[config.mk]
export PLATFORM = ihp-sg13g2
export DESIGN_NAME = dmux_stream
export DESIGN_NICKNAME = d
export VERILOG_FILES = /design/src/rtl/dmux_stream.sv
export SDC_FILE = /design/constraint.sdc
export NUM_CORES = 1
export LEC_CHECK = 0
export ABC_AREA = 0
export ABC_CLOCK_PERIOD_IN_PS = 2300
export BUFFER_PORTS_ARGS = -buffer_cell sg13g2_buf_2
export CORE_MARGIN = 18
export CORE_UTILIZATION = 52
export CTS_BUF_LIST = sg13g2_buf_16
export CTS_CLUSTER_DIAMETER = 80
export DETAILED_ROUTE_END_ITERATION = 16
export PLACE_DENSITY = 0.85
export SETUP_SLACK_MARGIN = 0.3
export SYNTH_ARGS = -nofsm -noshare
export SYNTH_HDL_FRONTEND = slang
export SYNTH_SLANG_ARGS = --single-unit
export TNS_END_PERCENT = 30
[constraint.sdc]
create_clock -name clk -period 2.3 [get_ports clk]
set_clock_uncertainty 0.05 [all_clocks]
set_input_delay 0.46 -clock clk [delete_from_list [all_inputs] [get_ports clk]]
set_output_delay 0.46 -clock clk [all_outputs]
set_load 0.05 [all_outputs]
[src/rtl/dmux_stream.sv]
// 1-to-NOUT registered stream demultiplexer with a one-entry holding register per channel.
// Words go to the sel channel or to all channels (bcast); out-of-range selects are dropped and counted.
module dmux_stream #(
    parameter int WIDTH = 8,
    parameter int NOUT  = 4,
    parameter int SELW  = 2,
    parameter int CNTW  = 8
) (
    input  logic                    clk,
    input  logic                    rst_n,
    input  logic [WIDTH-1:0]        a,
    input  logic [SELW-1:0]         sel,
    input  logic                    bcast,
    input  logic                    in_valid,
    output logic                    in_ready,
    output logic [NOUT*WIDTH-1:0]   y,
    output logic [NOUT-1:0]         y_valid,
    input  logic [NOUT-1:0]         y_ready,
    output logic [CNTW-1:0]         err_cnt
);

    logic [NOUT-1:0][WIDTH-1:0] data_q, data_d;
    logic [NOUT-1:0]            valid_q, valid_d;
    logic [CNTW-1:0]            err_q, err_d;

    logic [NOUT-1:0] hit;
    logic [NOUT-1:0] free;
    logic [NOUT-1:0] load;
    logic            in_range;
    logic            rdy_raw;
    logic            accept;
    logic            drop;

    always_comb begin
        hit = '0;
        for (int k = 0; k < NOUT; k++) begin
            hit[k] = (int'(sel) == k);
        end
        in_range = |hit;
        // A slot being drained this cycle counts as free, so refill needs no bubble.
        free = ~valid_q | y_ready;

        if (bcast) begin
            rdy_raw = &free;
        end else if (in_range) begin
            rdy_raw = |(hit & free);
        end else begin
            rdy_raw = 1'b1;
        end

        in_ready = rst_n & rdy_raw;
        accept   = in_valid & in_ready;
        drop     = accept & ~bcast & ~in_range;

        load = '0;
        for (int k = 0; k < NOUT; k++) begin
            load[k] = accept & (bcast | hit[k]);
        end

        valid_d = load | (valid_q & ~y_ready);

        data_d = data_q;
        for (int k = 0; k < NOUT; k++) begin
            if (load[k]) begin
                data_d[k] = a;
            end
        end

        err_d = err_q;
        if (drop && (err_q != {CNTW{1'b1}})) begin
            err_d = err_q + CNTW'(1);
        end
    end

    always_ff @(posedge clk or negedge rst_n) begin
        if (!rst_n) begin
            data_q  <= '0;
            valid_q <= '0;
            err_q   <= '0;
        end else begin
            data_q  <= data_d;
            valid_q <= valid_d;
            err_q   <= err_d;
        end
    end

    assign y       = data_q;
    assign y_valid = valid_q;
    assign err_cnt = err_q;

endmodule

== After elaboration in Yosys (flattened, before gate mapping) ==
Cells that the tools add are included.

* Latch bits: 0
* Output and inout port bits: 45
* Memories: 0
* Input port bits: 18
* Bits in registers: 44
* Word-level logic and storage cells: 38
* Bits in read-only memories: 0
* Memory bits (writable): 0

* Divide/modulo/power cells: 0
* $add $sub $neg: 1
* Bitwise logic cells: 20
* Shift operators: 0
* Multipliers: 0
* Reduce and logical (&&, ||, !) cells: 5
* Multiplexer cells: 2
* Equality and inequality tests: 4
* $lt $le $gt $ge: 0

{| class="wikitable"
|+ Operators by type and width
! kind !! number
|-
| $add 8x1->8 const B || 1
|-
| $and 1x1->1 || 8
|-
| $and 4x4->4 || 2
|-
| $ne 8x8->1 const B || 1
|-
| $not 4->4 || 2
|-
| $or 4x4->4 || 2
|-
| $reduce_or 4->1 || 2
|-
| $eq 2x2->1 const B || 2
|-
| $or 1x1->1 || 4
|-
| $reduce_and 4->1 || 1
|-
| $eq 2x1->1 const B || 1
|-
| $logic_not 2->1 || 1
|-
| $mux 1 || 2
|-
| $not 1->1 || 2
|-
| $logic_and 1x1->1 || 1
|}

== Longest topological paths before layout ==
Gate-level depths: netlist of run 1.

* Depth after elaboration: 11
* Depth in mapped cells: 7
* Gate-level depth less buffers: 5

== Least setup slack after synthesis of run 1 ==
OpenSTA, ideal clock, no wires.

* Kind: input -> output
* Start point: input port y_ready[2]
* End point: output port in_ready
* Path buffers: 0
* Path slack: 0.646 ns
* Arrival time: 1.144 ns
* Data required time: 1.790 ns
* Stages on the path: 5
* Cell sequence: nand2b_2 mux2_1 a221oi_1 a21oi_1 and2_1

* Longest elaborated chain between the ends: 6
* Elaborated cells between the ends (all ways): 7
* Those cells by class: mux: 2; bitwise: 3; reduce/logical: 2

{| class="wikitable"
|+ Ends and longest elaborated chain
! what !! line !! source
|-
| start, declared || 18 || <nowiki>input logic [NOUT-1:0] y_ready,</nowiki>
|-
| $or 4x4->4 (*) || 41 || <nowiki>free = ~valid_q | y_ready;</nowiki>
|-
| $and 4x4->4 || 46 || <nowiki>rdy_raw = |(hit & free);</nowiki>
|-
| $reduce_or 4->1 || 46 ||
|-
| $mux 1 || 45 || <nowiki>end else if (in_range) begin</nowiki>
|-
| $mux 1 (*) || 43 || <nowiki>if (bcast) begin</nowiki>
|-
| $and 1x1->1 (*) || 51 || <nowiki>in_ready = rst_n & rdy_raw;</nowiki>
|-
| end, declared || 15 || <nowiki>output logic in_ready,</nowiki>
|}

Every way passes the cells marked *; elsewhere a longest branch is shown, timed or not.

== Worst setup path after layout of run 1 ==
* Start point: input port y_ready[0]
* End point: output port in_ready

The elaborated chain is that of the path after synthesis.

==> out/summary.md, run 1 <==
The global-route Metal2 utilization came out at 0.198. The worst-margin pin slew is 0.317 ns. From left edge to right edge, the die measures 110 um. Summed over all layers, the global routing overflow is 0.

The clock reaches the later pin of the worst-skew pair after 0.15 ns. The post-route total power is 2.49 mW, and the final critical-path share of the clock period is 0.798. The count of boundary I/O pins is 63. The number of warnings reported in the yosys synthesis log is 1. The run gives 1.79 ns as the worst endpoint required time.

The kind of critical path was in2out. Dividing total power by cell area gives a power density of 672 nW/um^2. For this run, the slowest stage of the critical path takes 0.25 ns.

The tools report the initial antenna violation count as 0. The worst path arrival time was 1.32 ns. The tools report the sort of element at the start of the critical path as a primary input. At the end of routability-driven placement, the weighted congestion stood at 0.523. The wire length per cell is 31.1 um, and the maximum number of pins on one net before global-route repair is 9. The count of placed standard cells in the final layout, fillers left out is 186. The fraction of layout instances using a drive strength above 1 is 0.349. After global routing, the most crowded layer is Metal2. The number of global-route vias before repair is 1146. The number of nets in the layout came out at 202. The count of buffers added by post-CTS timing repair for setup was 0. The cell family contributing the most delay on the critical path is compound AO/OA/AOI/OAI gates. The die covers 12100 um^2. Timing would allow up to 0.545 GHz. The fraction of the mapped netlist area in simple logic gates was 0.0695; the total wire length was 5.79 mm.

The cell taking the most area after synthesis is dfrbpq_1. The Metal4 global-route usage is 0.00201, and the maximum fanout encountered on the critical timing path is 5. Hold timing on the final database bottoms out at a slack of 0.257 ns.

The area share of the leading cell type in the synthesized netlist was 0.620. The synthesized design contains 36 register bits. The number of antenna diodes in the final layout is 0. The flow ran to the end, and the final reports show no timing, DRC or antenna violations. Summed over all cells, the static leakage comes to 134 nW. The highest ir drop seen on vdd came out at 0.00292 V. The Metal3 usage was 0.0914. The area growth from synthesis to layout is 30.5%. After technology mapping, the gate count stands at 115. The starting utilization of the core area came out at 0.539. The post-synthesis sequential area ratio was 0.620; the max-fanout violation count was 0.

The multiplexer area fraction after synthesis came out at 0.210. The core footprint came out at 5270 um^2. By instance count, the cell type seen most on the critical path is buf_2. The number of buffers and inverters on the critical path is 2. Summing over every cut layer, the via total after detailed routing is 1083. Using the TritonRoute via totals, the vias-per-cell ratio works out to 5.82.

In the post-synthesis netlist, the biggest area contributors are dfrbpq_1 62%, mux2_1 21%, buf_8 4.1%. After clock tree synthesis, the clock-pin slew on the worst setup and hold paths is 0.02 ns. The chip height came out at 110 um.

The number of gates resized after CTS was 0. The final count of pins violating max slew is 0, and the xor/xnor share of the synthesized area is 0. TritonCTS built the clock tree.

After detailed routing, the number of remaining DRC violations is 0. Summing every instance area after synthesis gives 2840 um^2. The slowest stage of the critical path belongs to the cell a221oi_1. For this design, the sink count on the clock tree is 36.

Root buffer selected by CTS: buf_16. Across the placement rows, the number of tap cells is 0. The number of buffers inserted by port buffering was 54. The critical path capture point type is an output port.

The hold violation count in the final report came out at 0. The worst hold path belongs to the class reg2reg. The tightest slew margin relative to the limit is 0.874. The run gives 63 as the iteration-0 DRC count of the detailed router. For the finished layout, the period the worst path requires is 1.83 ns.

The tools report the total iterations of the first detailed-routing run as 4. The tools report the wire length of the first global-routing pass as 8.77 mm. Number of maximum-capacitance constraint violations: 0.

The fraction of the mapped netlist area in compound gates is 0.0338, and the distinct cell type count of the synthesized netlist is 18. A synthesized cell averages 24.7 um^2. The detail route stage leaves a number of antenna-violating nets equal to 0.

Including well taps, the total number of placed cells is 173. For the total routing resource utilization after global routing, the log shows 0.0691. For the number of endpoints failing setup at the final stage, the log shows 0.

Traced cell by cell, the critical path runs through buf_2 > nand2b_2 > mux2_1 > a221oi_1 > a21oi_1 > and2_1 > buf_2. Setup repair after global routing left no endpoint under its margin. Maximum level of the CTS H-tree: 3. The largest family of logic cells by synthesized area was multiplexers. Number of CTS-inserted buffers: 9. In the final timing run, aggregate negative setup slack is 0 ns. The tools report the sum of net half-perimeters after detailed placement as 4.44 mm. The deepest clock path buffer count is 2, and the row count is 19. The number of buffers added to fix hold violations after cts came out at 0.
-- final cells by class --
type                    count  area (um^2)
flip-flops and latches     36         1760
clock buffers               9          408
repair buffers             64          562
tie cells                   8         58.1
inverters                   1         5.44
fillers                   213         1560
clock inverters             4         21.8
multi-input cells          64          893
-- registers in the layout, summed over array words and instances (netlist names) --
register,count
y_valid,4
y,32
-- report_power, final --
part           switching (mW)  total, mW  internal, mW
logic                   0.398      0.588         0.190
clock network           0.207      0.779         0.572
registers              0.0629       1.13          1.06
total                   0.668       2.49          1.82
-- worst min-delay path: stages, from the launching register on --
cell and delay (ns):
dfrbpq_1 0.18, nand2b_2 0.05, nand2_1 0.04
-- synthesized netlist by cell type --
cell type	instances
tielo	1
or2_1	1
inv_1	1
buf_8	5
o21ai_1	3
nand2b_1	7
a21oi_1	6
nand4_1	1
nand2b_2	2
and3_1	1
a221oi_1	1
buf_1	8
and2_1	2
nand2_1	4
nor2_1	1
nor2b_1	2
mux2_1	33
dfrbpq_1	36
-- cell families (layout without fill, tap and decap cells) --
family / Yosys count / count (layout)
AND/OR/NAND/NOR: 21 / 21
flip-flops: 36 / 36
other: 1 / 8
buffers and inverters: 14 / 78
AO/OA/AOI/OAI: 10 / 10
multiplexers: 33 / 33
-- metal layers --
metal / wire length (um) / part of all wire
Metal2: 3270 / 0.57
Metal5: 0 / 0
Metal4: 166 / 0.029
Metal3: 2350 / 0.41
-- final timing paths --
kind	startpoint	to	slack (ns)	depth (start not counted)
min reg2reg	y_valid[2]$_DFF_PN0_	y_valid[2]$_DFF_PN0_	0.26	2
max reg2reg	y_valid[0]$_DFF_PN0_	y[23]$_DFFE_PN0P_	0.84	6
max in group asynchronous	rst_n	y[17]$_DFFE_PN0P_	1.22	3
max	y_ready[0]	in_ready	0.47	7
min	y_valid[2]$_DFF_PN0_	y_valid[2]$_DFF_PN0_	0.26	2
min in group asynchronous	rst_n	y[28]$_DFFE_PN0P_	0.48	1
-- stage by stage --
stage	util	area, um^2	setup slack (ns)
2_1_floorplan	-	2900	0.646
3_3_place_gp	0.622	3280	0.529
3_5_place_dp	0.622	3280	0.482
4_1_cts	0.704	3710	0.474
5_1_grt	0.704	3710	0.372
6_report	0.704	3710	0.465
-- placed cells by master (no fill, tap or decap), types with 4 or more instances in the layout --
| master | count |
|---|---|
| buf_2 | 54 |
| a21oi_1 | 6 |
| buf_1 | 10 |
| dfrbpq_1 | 36 |
| inv_1 | 5 |
| tielo | 8 |
| nand2b_1 | 7 |
| mux2_1 | 33 |
| nand2_1 | 4 |
| buf_16 | 9 |
(Power assumes the default switching activity.)
==> run 2, diff against run 1 <==
--- a/config.mk
+++ b/config.mk
@@ -5,15 +5,15 @@
 export SDC_FILE = /design/constraint.sdc
 export NUM_CORES = 1
 export LEC_CHECK = 0
-export ABC_AREA = 0
-export ABC_CLOCK_PERIOD_IN_PS = 2300
+export ABC_AREA = 1
+export ABC_CLOCK_PERIOD_IN_PS = 1900
 export BUFFER_PORTS_ARGS = -buffer_cell sg13g2_buf_2
 export CORE_MARGIN = 18
-export CORE_UTILIZATION = 52
+export CORE_UTILIZATION = 50
 export CTS_BUF_LIST = sg13g2_buf_16
 export CTS_CLUSTER_DIAMETER = 80
 export DETAILED_ROUTE_END_ITERATION = 16
-export PLACE_DENSITY = 0.85
+export PLACE_DENSITY = 0.8
 export SETUP_SLACK_MARGIN = 0.3
 export SYNTH_ARGS = -nofsm -noshare
 export SYNTH_HDL_FRONTEND = slang
==> constraint.sdc (replaced) <==
create_clock -name clk -period 1.9 [get_ports clk]
set_clock_uncertainty 0.05 [all_clocks]
set_input_delay 0.38 -clock clk [delete_from_list [all_inputs] [get_ports clk]]
set_output_delay 0.38 -clock clk [all_outputs]
set_load 0.05 [all_outputs]
==> out/summary.md, run 2 <==
The flow ran to the end, and the final reports show no timing, DRC or antenna violations. The synthesized design spends more area on one cell type than any other, namely dfrbpq_1. The distinct cell type count of the synthesized netlist was 18; the count of placed standard cells in the final layout, fillers left out was 278. The cell area power density was 717 nW/um^2. The tools report the post-synthesis sequential area ratio as 0.548. The run gives 0.56 ns as the slack of the worst reg-to-reg path.

After synthesis, the most frequently instantiated cells are 70 x nand2_1, 36 x dfrbpq_1, 32 x nand4_1. The worst path in the final design needs a cycle of 1.57 ns, including I/O delays and setup. The via total after detailed routing is 1576. The run gives 0.535 as the starting utilization of the core area. The worst setup path is of the in2out kind. The share of the core filled with cells in the final layout came out at 0.683. In this design, the stage delay of the slowest critical-path cell is 0.20 ns.

The prevailing post-synth register cell was dfrbpq_1. The number of flip-flops and latches in the synthesized netlist works out to 36. For the worst path arrival time, the log shows 1.14 ns.

The worst register-to-register path begins at y_valid[1]$_DFF_PN0_. Area growth from synthesis to layout: 27.8%. The die area is 13500 um^2, and the initial antenna violation count is 0. The final critical-path share of the clock period was 0.826; the remaining global-route overflow was 0.

For this run, design rule violations remaining after detail routing come to 0. The total iterations of the first detailed-routing run was 4. Synthesis produced a netlist whose cell count is 201. The combined buffer and inverter count along the critical path is 3. Timing would allow up to 0.637 GHz.

In this run, the number of DRC markers left after iteration 0 of detailed routing was 121. The number of flip-flops under the largest register name came out at 32. The final layout contains routed wiring with a total length of 6.94 mm.

The most numerous cell type found on the critical path is buf_2. Dividing the synthesized area by the synthesized cell count gives 16.0 um^2. Start point of the critical path: sel[0]. Yosys attributes the largest share of cell area to dfrbpq_1 55%, nand2_1 16%, nand4_1 11%. The summed negative setup slack over all endpoints came out at 0 ns. The floorplan step set the die width to 116 um. In this design, the largest share of critical-path delay is due to buffers and inverters. The path class of the tightest hold or removal check is reg2reg. The number of global-route vias before repair was 1616.

The core region is 6020 um^2. Traced cell by cell, the critical path runs through buf_2 > inv_2 > o21ai_1 > nand2b_2 > nor2b_1 > nor2_2 > buf_2. Entering global routing, the biggest net connects 9 pins. The total routing resource utilization after global routing was 0.0726; the area share of the leading cell type in the synthesized netlist was 0.548.

The minimum hold slack is 0.233 ns, and the maximum level of the CTS H-tree is 3. Sum of net half-perimeters after detailed placement: 5.37 mm. In the layout the commonest cells are 70 x nand2_1, 57 x buf_2, 36 x dfrbpq_1, 32 x nand4_1, 23 x buf_1. STA classifies the critical path endpoint as an output port. The sink count of the clock tree was 36; the final count of pins violating max slew was 0.

STA classifies the critical path startpoint as a primary input. The root buffer selected by CTS is buf_16. The worst-margin pin slew came out at 0.244 ns.

The logs give 63 for the count of boundary I/O pins and 0 for the number of maximum-capacitance constraint violations. The critical-path cell with the highest stage delay is buf_2. The tools report the number of endpoints failing setup at the final stage as 0. The endpoint of the worst-slack reg-to-reg timing path is y[27]$_DFFE_PN0P_. Once detail routing completed, the nets flagged for antenna violations numbered 0.

TritonCTS built the clock tree. The critical path runs through a total of 7 cells. The count of buffers added on input and output ports is 54.

The tools report the count of inserted tapcells as 0. Leaving out fill and tap cells, the most frequent cell in the layout is nand2_1. STA puts the critical path data required time at 1.47 ns.

Number of CTS-inserted buffers: 9. Once placement completed, the tool counted placed cells totaling 262. For the max-fanout violation count, the log shows 0. The most critical setup path has its endpoint at in_ready. Number of warnings reported in the yosys synthesis log: 1. For this design the static power due to leakage is 148 nW. Counting along the longest clock path gives a buffer depth of 2. The initialized floorplan defines 20 standard-cell rows. The first global-routing pass estimated 10.6 mm of wire.

The tightest slew margin relative to the limit was 0.903; the length in cells of the worst reg-to-reg path was 11. Dividing the detail-routed wire length by the instance count gives 25.0 um. VDD sags by at most 0.00703 V. The insertion delay of the later-clocked pin in the worst-skew pair is 0.16 ns.

The logs give 0 for the hold violation count in the final report and 294 for the number of nets in the layout. After detailed routing, the number of vias per cell comes to 5.67. Setup repair after global routing could not meet its margin everywhere.

The clock input transition at the sequential cells of the worst setup and hold paths is 0.02 ns. The chip height was 116 um. Maximum fanout encountered on the critical timing path: 8. The most common cell in the synthesized netlist is nand2_1. 0 antenna diodes ended up in the layout. The final estimated routing congestion in global placement came out at 0.544.

The tools report the post-synthesis cell area as 3220 um^2. The fraction of layout instances using a drive strength above 1 works out to 0.277.
-- run 2: repair_timing --
action,in CTS,in global routing
hold buffers,0,0
gates resized for setup,0,2
setup buffers,0,3
endpoints found under the hold margin,0,0
endpoints found under the setup margin,0,14
-- run 2: area by class of cell --
| type | count | area (um^2) |
|---|---|---|
| fillers | 301 | 1910 |
| flip-flops and latches | 36 | 1760 |
| multi-input cells | 130 | 1120 |
| repair buffers | 80 | 684 |
| clock buffers | 9 | 408 |
| inverters | 11 | 61.7 |
| tie cells | 8 | 58.1 |
| clock inverters | 4 | 21.8 |
-- run 2: worst min-delay path by stage --
stage	start	endpoint	slack [ns]	depth (start not counted)
6_report	y[8]$_DFFE_PN0P_	y[8]$_DFFE_PN0P_	0.23	2
5_1_grt	y[8]$_DFFE_PN0P_	y[8]$_DFFE_PN0P_	0.25	2
4_1_cts	y[8]$_DFFE_PN0P_	y[8]$_DFFE_PN0P_	0.24	2
3_5_place_dp	y[8]$_DFFE_PN0P_	y[8]$_DFFE_PN0P_	0.23	2
3_3_place_gp	y[12]$_DFFE_PN0P_	y[12]$_DFFE_PN0P_	0.22	2
2_1_floorplan	y[10]$_DFFE_PN0P_	y[10]$_DFFE_PN0P_	0.36	2
-- run 2: power breakdown --
part / internal, mW / switching, mW
clock: 0.693 / 0.256
sequential: 1.27 / 0.0652
combinational: 0.179 / 0.489
-- run 2: per-stage QoR --
| step | total power [mW] | instance area [um^2] | setup WS (ns) |
|---|---|---|---|
| after floorplan | 1.81 | 3270 | 0.505 |
| after global placement | 2.00 | 3660 | 0.279 |
| after detailed placement | 2.01 | 3660 | 0.222 |
| after CTS | 2.97 | 4090 | 0.338 |
| after global routing | 3.05 | 4120 | 0.260 |
| final | 2.95 | 4120 | 0.330 |
-- run 2: cells by family after synthesis --
family,count (synthesis),share of synthesized area
AO/OA/AOI/OAI,3,0.00845
buffers and inverters,34,0.103
other,1,0.00225
AND/OR/NAND/NOR,127,0.339
flip-flops,36,0.548
-- run 2: metal layers --
layer	track usage	up-vias	share of wire	wire (um)
Metal1	-	825	-	-
Metal2	0.177	706	0.49	3410
Metal3	0.120	45	0.46	3210
Metal4	0	0	0.045	312
Metal5	0	-	0	0
-- run 2: worst min-delay path: stages (launching register included) --
cell and delay, ns:
dfrbpq_1 0.18, nand2_2 0.03, nand2_1 0.04
==> run 3, diff against run 2 <==
--- a/config.mk
+++ b/config.mk
@@ -6,7 +6,7 @@
 export NUM_CORES = 1
 export LEC_CHECK = 0
 export ABC_AREA = 1
-export ABC_CLOCK_PERIOD_IN_PS = 1900
+export ABC_CLOCK_PERIOD_IN_PS = 1460
 export BUFFER_PORTS_ARGS = -buffer_cell sg13g2_buf_2
 export CORE_MARGIN = 18
 export CORE_UTILIZATION = 50
==> constraint.sdc (replaced) <==
create_clock -name clk -period 1.46 [get_ports clk]
set_clock_uncertainty 0.05 [all_clocks]
set_input_delay 0.292 -clock clk [delete_from_list [all_inputs] [get_ports clk]]
set_output_delay 0.292 -clock clk [all_outputs]
set_load 0.05 [all_outputs]
==> out/summary.md, run 3 (same netlist as run 2, synthesis figures left out) <==
The run finished with clean final reports. The fraction of layout instances using a drive strength above 1 was 0.392. Maximum level of the CTS H-tree: 3.

The final-layout fill cell count is 259, and the initial antenna violation count is 0. For this run, the top clock speed supported by timing is 0.785 GHz. Slack of the worst reg-to-reg path: 0.19 ns. Across the run, the number of max-cap violations was 0. Summed over all layers, the global routing overflow is 0. The tightest hold path in the finished design has a slack of 0.232 ns. For this design, the sink count on the clock tree is 36. The number of antenna diodes in the final layout is 0. The tools report the tightest slew margin relative to the limit as 0.910. In the final design database the tool counted 309 nets. The worst endpoint required time was 1.45 ns. TritonCTS built the clock tree. Leaving out fill and tap cells, the most frequent cells in the layout are 57 x nand2_1, 56 x buf_2, 33 x dfrbpq_1, 32 x nand4_1, 25 x buf_1. The worst setup path is of the in2reg kind. The via total after detailed routing was 1665. At the placement stage, the worst setup path has a slack of 0.0393 ns. Wire length of the first global-routing pass: 11.6 mm. After floorplanning, the core was divided into 20 placement rows. The clock input transition at the sequential cells of the worst setup and hold paths is 0.02 ns. The start point of the worst hold path is y[1]$_DFFE_PN0P_.

The number of global-route vias before repair was 1689; the worst path arrival time was 1.26 ns. Measured along the y axis, the die boundary spans 116 um. The run gives 13500 um^2 as the die area. Across the whole layout, storage elements account for 1770 um^2.

The count of inserted tapcells is 0, and the worst-margin pin slew is 0.225 ns. VDD sags by at most 0.00659 V. The clock period minus worst slack was 1.27 ns; the number of nets with antenna violations after detailed routing was 0.

For this block, the initial DRC count from the detailed router was 117. Input and output buffers added on the ports amount to 54. Dividing the detail-routed wire length by the instance count gives 26.1 um. Compared with the post-synthesis result, the final layout area differs by 41.2%. Clock tree synthesis selected as its root buffer the cell buf_16.

The total routing resource utilization after global routing is 0.0797. In this run the critical register-to-register path is launched from y_valid[0]$_DFF_PN0_. Summed over all failing endpoints, the final setup total negative slack is 0 ns.

The final critical-path setup slack was 0.185 ns; the final estimated routing congestion in global placement was 0.549. In this run the worst hold path is classified as reg2reg. The worst setup path is launched from a primary input. The logs give 134 nW for the leakage power and 2 for the deepest clock path buffer count. The number of buffers added to fix hold violations after cts is 0. The reported net switching power is 1.10 mW, and the cell area power density is 871 nW/um^2. In this run, CTS created clock tree buffers numbering 9. For this run, design rule violations remaining after detail routing come to 0. Share of the core filled with cells in the final layout: 0.755. The run gives 0 as the number of endpoints failing setup at the final stage. The worst register-to-register path ends at y[26]$_DFFE_PN0P_. The fraction of power spent switching nets is 0.277, and the hold violation count in the final report is 0. Along the worst path, the maximum fanout reaches 8. Critical path capture point type: a register.

The count of boundary I/O pins was 63; the sum of net half-perimeters after detailed placement was 5.45 mm. The internal portion of the total power is 2.87 mW. The register with the most flip-flops in the layout has 32 of them.

The max-fanout violation count is 0. The final count of pins violating max slew came out at 0. The timing endpoint of the critical path is y[26]$_DFFE_PN0P_. For the core footprint, the log shows 6020 um^2.

Setup repair after global routing could not meet its margin everywhere. The run gives 7.73 mm as the total wire length. The starting utilization of the core area is 0.535, and the maximum number of pins on one net before global-route repair is 9.

The multi-input combinational cells in the finished layout cover a total of 1190 um^2. The average via count per standard cell is 5.63. Start point of the critical path: sel[0]. The chip width came out at 116 um.

Measured in cells, the most critical reg-to-reg path has a length of 13. The pre-antenna-repair detailed-routing pass consisted of 4 iterations. Part of the power in combinational logic: 0.244.

Most common cell after layout, fill and taps aside: nand2_1. The final critical-path share of the clock period was 0.873; the clock share of power was 0.315. The finished cells cover 4550 um^2. At the later pin of the worst-skew pair, clock insertion delay measures 0.16 ns. In this run the cell area measured after placement is 3720 um^2.

The register share of total power is 0.440.
## run 3: changes by cell type in the layout (fill, tap and decap cells not counted), moves of 5 or more
cell     previous run  this run
nor2_1              8         3
nand2_2             8        21
buf_4               0         6
nand2_1            70        57
nor2_2              1         6
buf_8               0         6
## run 3: layout make-up
cell class	instances	share of cell area
sequential	36	0.389
multi-input combinational	130	0.261
timing repair buffer	95	0.222
clock buffer	9	0.0897
inverter	11	0.0176
tie	8	0.0128
clock inverter	7	0.00838
## run 3: worst min path at each step
stage | to | cells after the start | slack, ns
2_1_floorplan | y[0]$_DFFE_PN0P_ | 0 | 0.34
3_5_place_dp | y[1]$_DFFE_PN0P_ | 2 | 0.23
6_report | y[1]$_DFFE_PN0P_ | 2 | 0.23
5_1_grt | y[29]$_DFFE_PN0P_ | 2 | 0.25
3_3_place_gp | y[25]$_DFFE_PN0P_ | 2 | 0.23
4_1_cts | y[1]$_DFFE_PN0P_ | 2 | 0.23
## run 3: stage by stage
step                      instances  power, mW
after floorplan                 208       2.36
after global placement          266       2.61
after detailed placement        266       2.63
after CTS                       292       3.92
after global routing            296       4.11
final                           296       3.96
## run 3: per-layer routing
| layer | wire length [um] | GRT usage | vias up |
|---|---|---|---|
| Metal5 | 0 | 0 | - |
| Metal1 | - | - | 865 |
| Metal4 | 435 | 0.00592 | 0 |
| Metal2 | 4070 | 0.203 | 744 |
| Metal3 | 3220 | 0.121 | 56 |
## run 3: worst max-delay path, stage by stage
cell	delay (ns)
buf_16	0.06
inv_8	0.02
o21ai_1	0.12
nand2b_2	0.07
nor2b_2	0.09
nor2_2	0.08
buf_2	0.11
buf_8	0.08
nand3_1	0.12
buf_4	0.14
nand2_1	0.04
nand2_1	0.05
## run 3: power by group through the flow
stage,Clock [mW],Combinational [mW],Sequential (mW)
after CTS,1.26,0.921,1.75
after floorplan,0,0.235,2.12
after detailed placement,0,0.882,1.75
after global routing,1.31,1.03,1.77
after global placement,0,0.868,1.74
final,1.25,0.968,1.75
## run 3: timing repair
action | CTS | global route
cloned | 0 | 0
setup endpoints to repair | 27 | 40
setup buffers | 10 | 4
gates resized for setup | 23 | 30
pin swaps | 6 | 8
